**config.mk**
```make
export PLATFORM = ihp-sg13g2
export DESIGN_NAME = core_id_reg_file_mp
export DESIGN_NICKNAME = d
export VERILOG_FILES = /design/src/rtl/core_id_reg_file_mp_pkg.sv /design/src/rtl/core_id_reg_file_mp_scoreboard.sv /design/src/rtl/core_id_reg_file_mp.sv
export SDC_FILE = /design/constraint.sdc
export NUM_CORES = 2
export LEC_CHECK = 0
export BUFFER_PORTS_ARGS = -buffer_cell sg13g2_buf_2
export CORE_ASPECT_RATIO = 0.75
export CORE_UTILIZATION = 30
export CTS_BUF_LIST = sg13g2_buf_4 sg13g2_buf_8
export DETAILED_ROUTE_END_ITERATION = 10
export PLACE_DENSITY = 0.56
export SYNTH_ARGS = -nofsm -noshare
export SYNTH_HDL_FRONTEND = slang
export SYNTH_SLANG_ARGS = --single-unit
```
**constraint.sdc**
```tcl
create_clock -name clk -period 3.75 [get_ports clk]
set_clock_uncertainty 0.1 [all_clocks]
set_input_delay 0.375 -clock clk [delete_from_list [all_inputs] [get_ports clk]]
set_output_delay 0.375 -clock clk [all_outputs]
set_load 0.02 [all_outputs]
```
**src/rtl/core_id_reg_file_mp_pkg.sv**
```systemverilog
// Shared constants, types and helpers for the decode-stage integer register file.
package core_rf_pkg;

    localparam int XLEN_DEF = 32;
    localparam int NREG_DEF = 32;

    function automatic int rf_aw(input int nreg);
        return $clog2(nreg);
    endfunction

    typedef logic [4:0]  rf_addr_t;
    typedef logic [31:0] rf_data_t;

endpackage

```
**src/rtl/core_id_reg_file_mp_scoreboard.sv**
```systemverilog
// Per-register pending scoreboard: issue sets, writeback clears, issue wins on conflict.
module core_rf_scoreboard
    import core_rf_pkg::*;
#(
    parameter int NREG = NREG_DEF,
    parameter int NWR  = 2,
    parameter int AW   = rf_aw(NREG)
) (
    input  logic              clk,
    input  logic              rst_n,
    input  logic              issue_en,
    input  logic [AW-1:0]     issue_addr,
    input  logic [NWR-1:0]    wr_en,
    input  logic [NWR*AW-1:0] wr_addr,
    output logic [NREG-1:0]   pending,
    output logic              any_pending
);

    logic [NREG-1:0] pending_nxt;

    always_comb begin
        pending_nxt = pending;
        pending_nxt[0] = 1'b0;
        for (int unsigned r = 1; r < NREG; r++) begin
            logic clr;
            clr = 1'b0;
            for (int unsigned w = 0; w < NWR; w++) begin
                if (wr_en[w] && (wr_addr[w*AW +: AW] == AW'(r))) begin
                    clr = 1'b1;
                end
            end
            // A new producer supersedes the one being written back.
            if (issue_en && (issue_addr == AW'(r))) begin
                pending_nxt[r] = 1'b1;
            end else if (clr) begin
                pending_nxt[r] = 1'b0;
            end
        end
    end

    always_ff @(posedge clk or negedge rst_n) begin
        if (!rst_n) begin
            pending <= '0;
        end else begin
            pending <= pending_nxt;
        end
    end

    assign any_pending = |pending;

endmodule

```
**src/rtl/core_id_reg_file_mp.sv**
```systemverilog
// Multi-port decode register file with pending scoreboard.
// Define CORE_REG_FILE_BYPASS_EN to build same-cycle write-to-read forwarding.
module core_id_reg_file_mp
    import core_rf_pkg::*;
#(
    parameter  int XLEN = XLEN_DEF,
    parameter  int NREG = NREG_DEF,
    parameter  int NRD  = 2,
    parameter  int NWR  = 2,
    localparam int AW   = rf_aw(NREG)
) (
    input  logic                clk,
    input  logic                rst_n,
    input  logic [NRD*AW-1:0]   rd_addr,
    output logic [NRD*XLEN-1:0] rd_data,
    output logic [NRD-1:0]      rd_busy,
    input  logic [NWR-1:0]      wr_en,
    input  logic [NWR*AW-1:0]   wr_addr,
    input  logic [NWR*XLEN-1:0] wr_data,
    input  logic                issue_en,
    input  logic [AW-1:0]       issue_addr,
    output logic                any_pending
);

    logic [XLEN-1:0] mem [NREG];
    logic [NREG-1:0] pending;

    // Ascending port order lets the highest-index port's assignment land last.
    always_ff @(posedge clk or negedge rst_n) begin
        if (!rst_n) begin
            for (int unsigned r = 0; r < NREG; r++) begin
                mem[r] <= '0;
            end
        end else begin
            for (int unsigned w = 0; w < NWR; w++) begin
                if (wr_en[w] && (wr_addr[w*AW +: AW] != '0)) begin
                    mem[wr_addr[w*AW +: AW]] <= wr_data[w*XLEN +: XLEN];
                end
            end
        end
    end

    core_rf_scoreboard #(
        .NREG (NREG),
        .NWR  (NWR),
        .AW   (AW)
    ) u_scoreboard (
        .clk         (clk),
        .rst_n       (rst_n),
        .issue_en    (issue_en),
        .issue_addr  (issue_addr),
        .wr_en       (wr_en),
        .wr_addr     (wr_addr),
        .pending     (pending),
        .any_pending (any_pending)
    );

    for (genvar i = 0; i < NRD; i++) begin : g_rd
        logic [AW-1:0]   ra;
        logic [XLEN-1:0] rdat;
        logic            hit;

        assign ra = rd_addr[i*AW +: AW];

        always_comb begin
            rdat = mem[ra];
            hit  = 1'b0;
`ifdef CORE_REG_FILE_BYPASS_EN
            // Forwarding is gated by reset so in-flight writes are not visible while cleared.
            for (int unsigned w = 0; w < NWR; w++) begin
                if (rst_n && wr_en[w] && (wr_addr[w*AW +: AW] == ra)) begin
                    rdat = wr_data[w*XLEN +: XLEN];
                    hit  = 1'b1;
                end
            end
`endif
            if (ra == '0) begin
                rdat = '0;
            end
        end

        assign rd_data[i*XLEN +: XLEN] = rdat;
        assign rd_busy[i] = (ra != '0) && pending[ra] && !hit;
    end

endmodule

```
Yosys cells after proc, flatten, opt, wreduce, memory -nomap -nowiden --
Cells that the tools add are included.
Operators by class: order comparisons 8, equal/unequal tests 93, muxes and demuxes 144, bitwise gates (word level) 4, reductions and logical operators 137
Operators by type and width (count):
- bitwise mux 1024 bit | 2
- 2-to-1 mux 1024 bit | 2
- binary-select mux 32 bit (select 5 bit) | 2
- demux 32 bit (select 5 bit) | 2
- 2-to-1 mux 32 bit | 8
- equality test 5 bit (second input constant) | 48
- 2-to-1 mux 1 bit | 126
- equality test 5 x 4 -> 1 bit (second input constant) | 24
- logical AND 1 bit | 99
- nonzero test 2 bit | 31
- equality test 5 x 3 -> 1 bit (second input constant) | 12
- OR reduction 31 bit | 1
- equality test 5 x 2 -> 1 bit (second input constant) | 6
- >= comparator 6 bit (second input constant) | 4
- inverter 5 -> 6 bit | 4
- nonzero test 5 bit | 4
- equality test 5 x 1 -> 1 bit (second input constant) | 3
- less-than comparator 5 x 6 -> 1 bit (second input constant) | 2
- less-than comparator 6 x 1 -> 1 bit (second input constant) | 2
- binary-select mux 1 bit (select 5 bit) | 2
- logical NOT 5 bit | 2
Storage, ports and cells: register bits after elaboration 1055, input port bits 94, output and inout bits 67, word-level logic and storage cells 449

Depth between registers and ports, before layout --
depth in word-level cells 9, mapped depth 11, gate-level depth less buffers 5

Cells and area by module --
From an unflattened synthesis, not the netlist that was laid out.
Unflattened totals: cells, all modules 7651, area, all modules 132111.5 sq um
Modules (own cells, without submodules):
- core_id_reg_file_mp | instances 1, cells each 7436, area each 128753.0 sq um, seq. area each 48596.9 sq um
- core_rf_scoreboard | instances 1, cells each 215, area each 3358.5 sq um, seq. area each 1518.7 sq um

Worst setup path after synthesis --
Ideal clock, no wire load.
kind in2out, from input port rd_addr[5], to output port rd_data[44], data arrival time 1334 ps, data required time 3275 ps, path slack 1941 ps, stages on the path 7, path buffers 3, cells stage by stage buf_2 -> buf_4 -> buf_4 -> mux4_1 -> mux2_1 -> a22oi_1 -> nand3_1
On the way: longest elaborated chain between the ends 5, elaborated cells on any way between the ends 6, those cells by class mux (4); bitwise (1); reduce/logical (1)
Ends and longest elaborated chain:
- start: declaration | line core_id_reg_file_mp.sv:14 | input logic [NRD*AW-1:0] rd_addr,
- inverter 5 -> 6 bit (implied by the code) | line core_id_reg_file_mp.sv:66 | rdat = mem[ra];
- binary-select mux 32 bit (select 5 bit) | line core_id_reg_file_mp.sv:66
- 2-to-1 mux 32 bit (implied by the code) (2 in series) | line core_id_reg_file_mp.sv:66
- 2-to-1 mux 32 bit (*) | line core_id_reg_file_mp.sv:77 | if (ra == '0) begin
- end: declaration | line core_id_reg_file_mp.sv:15 | output logic [NRD*XLEN-1:0] rd_data,
Mark *: on every way between the ends. The rest lies on a longest branch, timed or not. The select of a mux whose other input is x is not followed.

Worst setup path in the final report --
from input port rd_addr[0], to output port rd_data[2]
Same word-level chain as after synthesis.

==> run_results.csv <==
group,metric,value,unit
layout,drive_gt1_share,6.99,%
power,leakage,18600,nW
setup_path,path_cells,"buf_2, buf_4, buf_1, buf_1, buf_1, mux4_1, nand2b_1, o21ai_1, a221oi_1, buf_1, buf_2",
logic_synthesis,avgSynthCellArea,17.0,um2
timing,min_period,3.41,ns
clocking,cts_tree,"done",
setup_path,cp-end-kind,"output port",
layout,stdcell_area,0.132,mm2
setup_path,cp_top_family,"buffers and inverters",
clocking,clk_pin_slew_worst_paths,0.03,ns
clocking,cts_resized,0,
drt,remaining_drc_errors,0,
drt,metal3_length,234000,um
floorplanning,fp.dieW,786,um
placed_design,place_area,0.127,mm2
global_routing,grt_pass1_vias,62000,
logic_synthesis,syn-num-nets,7568,
floorplanning,num_rows,148,
min_path,hp-class,"input pin to flip-flop",
logic_synthesis,synth_area,0.127,mm2
timing,drv_slew,0,
floorplanning,start_util,30.2,%
logic_synthesis,synth_warnings,1,
timing,worst-slew-pin-transition,1.48,ns
power,ir_worst_vdd,4.63,mV
run_status,status,"complete, but fails checks",
logic_synthesis,synth_cell_types,32,
global_routing,grt_max_degree,17,
timing,fmax,0.293,GHz
layout,final_nets,8451,
global_routing,antenna_found_initial,5,
timing,finalSetupViolCount,0,
global_routing,grt_pass1_wl,610000,um
timing,drv_fanout,2,
setup_path,worstPathRequired,3.27,ns
timing,tns,0,ns
global_routing,overflow,0,
logic_synthesis,synthCells,7474,
setup_path,critPathMaxStageDelay,0.55,ns
drt,ant_nets,0,
clocking,htreeDepth,5,
clocking,clk_latency,0.50,ns
floorplanning,io_pins,161,
setup_path,critPathMaxFanout,8,
placed_design,place.port_buffers,160,
global_routing,grt_usage,11.9,%
timing,fin_crit_sh,90.9,%
clocking,root_buffer,"buf_8",
logic_synthesis,ys_ff_latch,1023,
logic_synthesis,synthFlopType,"dfrbpq_1",
floorplanning,die_h,598,um
clocking,clkSinkCount,1023,
drt,vias_per_cell,7.66,
drt,wl_per_cell,54.1,um
clocking,numCtsBuffers,177,
setup_path,cp_slowest_cell,"a221oi_1",
clocking,clockBufferDepth,4,
timing,maxSlewHeadroom,41.1,%
power,powerDensity,253,mW/mm2
drt,drt_pre_antenna_iters,5,
flow_run,max_cap_violations,0,
floorplanning,die-area,0.470,mm2
drt,first_iter_violations,5842,
layout,n_fill_cell,27500,
drt,via_count,64200,
floorplanning,tapCellCount,0,
timing,grt_setup_unrepaired,"false",
setup_path,critPathMostFrequentCell,"buf_1",
setup_path,cp_data_arrival_time,2.93,ns
drt,routed-wl-metal4,28300,um
layout,area_growth,4.03,%
placed_design,gp_congestion,0.560,
run_status,violations,"fanout limit",
placed_design,dp_hpwl,362000,um
drt,wirelength,453000,um
drt,wl_metal2,185000,um
setup_path,path_buf_inv,7,
timing,report.final.hold_viol_count,0,
setup_path,crit_path_start_kind,"input pin",
logic_synthesis,ys_seq_area_share,39.5,%
setup_path,crit_type,"input pin to output port",
floorplanning,core_region_area,0.420,mm2
[final cells by class]
type	count	area (um2)	area share [%]
Antenna cell	16	87.1	0.0660
Multi-Input combinational cell	5457	63600	48.2
Clock buffer	177	4170	3.17
Sequential cell	1023	50100	38.0
Timing Repair Buffer	1686	13900	10.5
Inverter	12	68.9	0.0523
Clock inverter	1	5.44	0.00413
[cell usage in the layout, fill, tap and decap left out]
| cell type | netlist | routed |
|---|---|---|
| a22oi_1 | 108 | 108 |
| nor2_1 | 333 | 333 |
| a221oi_1 | 85 | 85 |
| dfrbpq_1 | 1023 | 1023 |
| nand3b_1 | 9 | 9 |
| nand2_1 | 745 | 745 |
| nand2b_1 | 95 | 95 |
| nand3_1 | 61 | 61 |
| a21o_1 | 3 | 3 |
| nor4_1 | 10 | 10 |
| nand4_1 | 8 | 8 |
| nor3_1 | 34 | 34 |
| nor2b_1 | 466 | 466 |
| and2_1 | 542 | 542 |
| nand2_2 | 6 | 6 |
| buf_1 | 286 | 1263 |
| buf_8 | 201 | 192 |
| inv_2 | 2 | 2 |
| buf_2 | 213 | 314 |
| o21ai_1 | 799 | 799 |
| antennanp | 0 | 16 |
| nand2b_2 | 2 | 2 |
| nor2_2 | 19 | 19 |
| buf_16 | 6 | 1 |
| or4_1 | 1 | 1 |
| mux4_1 | 426 | 426 |
| or2_1 | 14 | 14 |
| a21oi_1 | 1370 | 1370 |
| mux2_1 | 301 | 301 |
| or3_1 | 5 | 5 |
| nor3_2 | 15 | 15 |
| dlygate4sd3_1 | 0 | 60 |
| buf_4 | 276 | 33 |
| inv_1 | 10 | 11 |
[metal layers]
metal / part of all wire (%) / vias up / global-route usage, %
Metal1: - / 29300 / -
Metal2: 41 / 31500 / 23.8
Metal3: 52 / 3125 / 22.5
Metal4: 6.2 / 206 / 0.873
Metal5: 1.3 / - / 0.432
[power by group]
group | total (W) | internal (W) | switching, W
Sequential | 0.0199 | 0.0183 | 0.00166
Clock | 0.00679 | 0.00350 | 0.00327
Combinational | 0.00662 | 0.00346 | 0.00316
Total | 0.0333 | 0.0252 | 0.00810
[synth_stat cells, drive strengths merged (97+ instances only)]
cell / count / area share [%]
dfrbpq: 1023 / 40
mux2: 301 / 4.3
nand2b: 97 / 0.70
a21oi: 1370 / 9.8
nand2: 751 / 4.3
nor2: 352 / 2.1
mux4: 426 / 13
and2: 542 / 3.9
o21ai: 799 / 5.7
buf: 982 / 10
a22oi: 108 / 0.92
nor2b: 466 / 3.3
[tightest hold or removal path: stages]
cell,delay (ns)
buf_2,0.08
nand4_1,0.10
o21ai_1,0.07
[kinds of logic (layout without fill, tap and decap cells)]
group / count (synthesis) / count (layout) / synth area share [%]
flip-flops: 1023 / 1023 / 39.5
AO/OA/AOI/OAI: 2365 / 2365 / 17.4
other: 0 / 16 / 0
multiplexers: 727 / 727 / 17.1
AND/OR/NAND/NOR: 2365 / 2365 / 15.6
buffers and inverters: 994 / 1876 / 10.3
[path summary, 6_finish.rpt]
| check | startpoint | endpoint | slack (ns) | cells after the start |
|---|---|---|---|---|
| max reg2reg | mem[172] | mem[172] | 2.70 | 4 |
| max in group asynchronous | rst_n | mem[21] | 2.00 | 6 |
| min reg2reg | u_scoreboard.pending[28] | u_scoreboard.pending[28] | 0.24 | 2 |
| min | issue_addr[0] | u_scoreboard.pending[23] | 0.08 | 3 |
| max | rd_addr[0] | rd_data[2] | 0.34 | 11 |
| min in group asynchronous | rst_n | mem[868] | 0.29 | 2 |
[through the flow]
step	worst slack (ns)	std cells	hold slack, ns	utilization, %	total power, W
2_1_floorplan	1.94	7474	0.182	-	0.0241
4_1_cts	0.352	8354	0.000390	31.4	0.0330
3_5_place_dp	0.350	8118	0.215	30.2	0.0264
5_1_grt	0.182	8356	0.00752	31.4	0.0342
6_report	0.340	8372	0.0797	31.4	0.0333
3_3_place_gp	0.379	8118	0.207	30.2	0.0262
[flip-flops by register name (all words and copies together) (netlist names)]
name                  flops
mem                     992
u_scoreboard.pending     31
[what timing repair did]
item / 4_1_cts / 5_1_grt
endpoints found under the hold margin: 185 / 4
hold buffers: 58 / 2
setup buffers: 0 / 0
(Power assumes the default switching activity.)
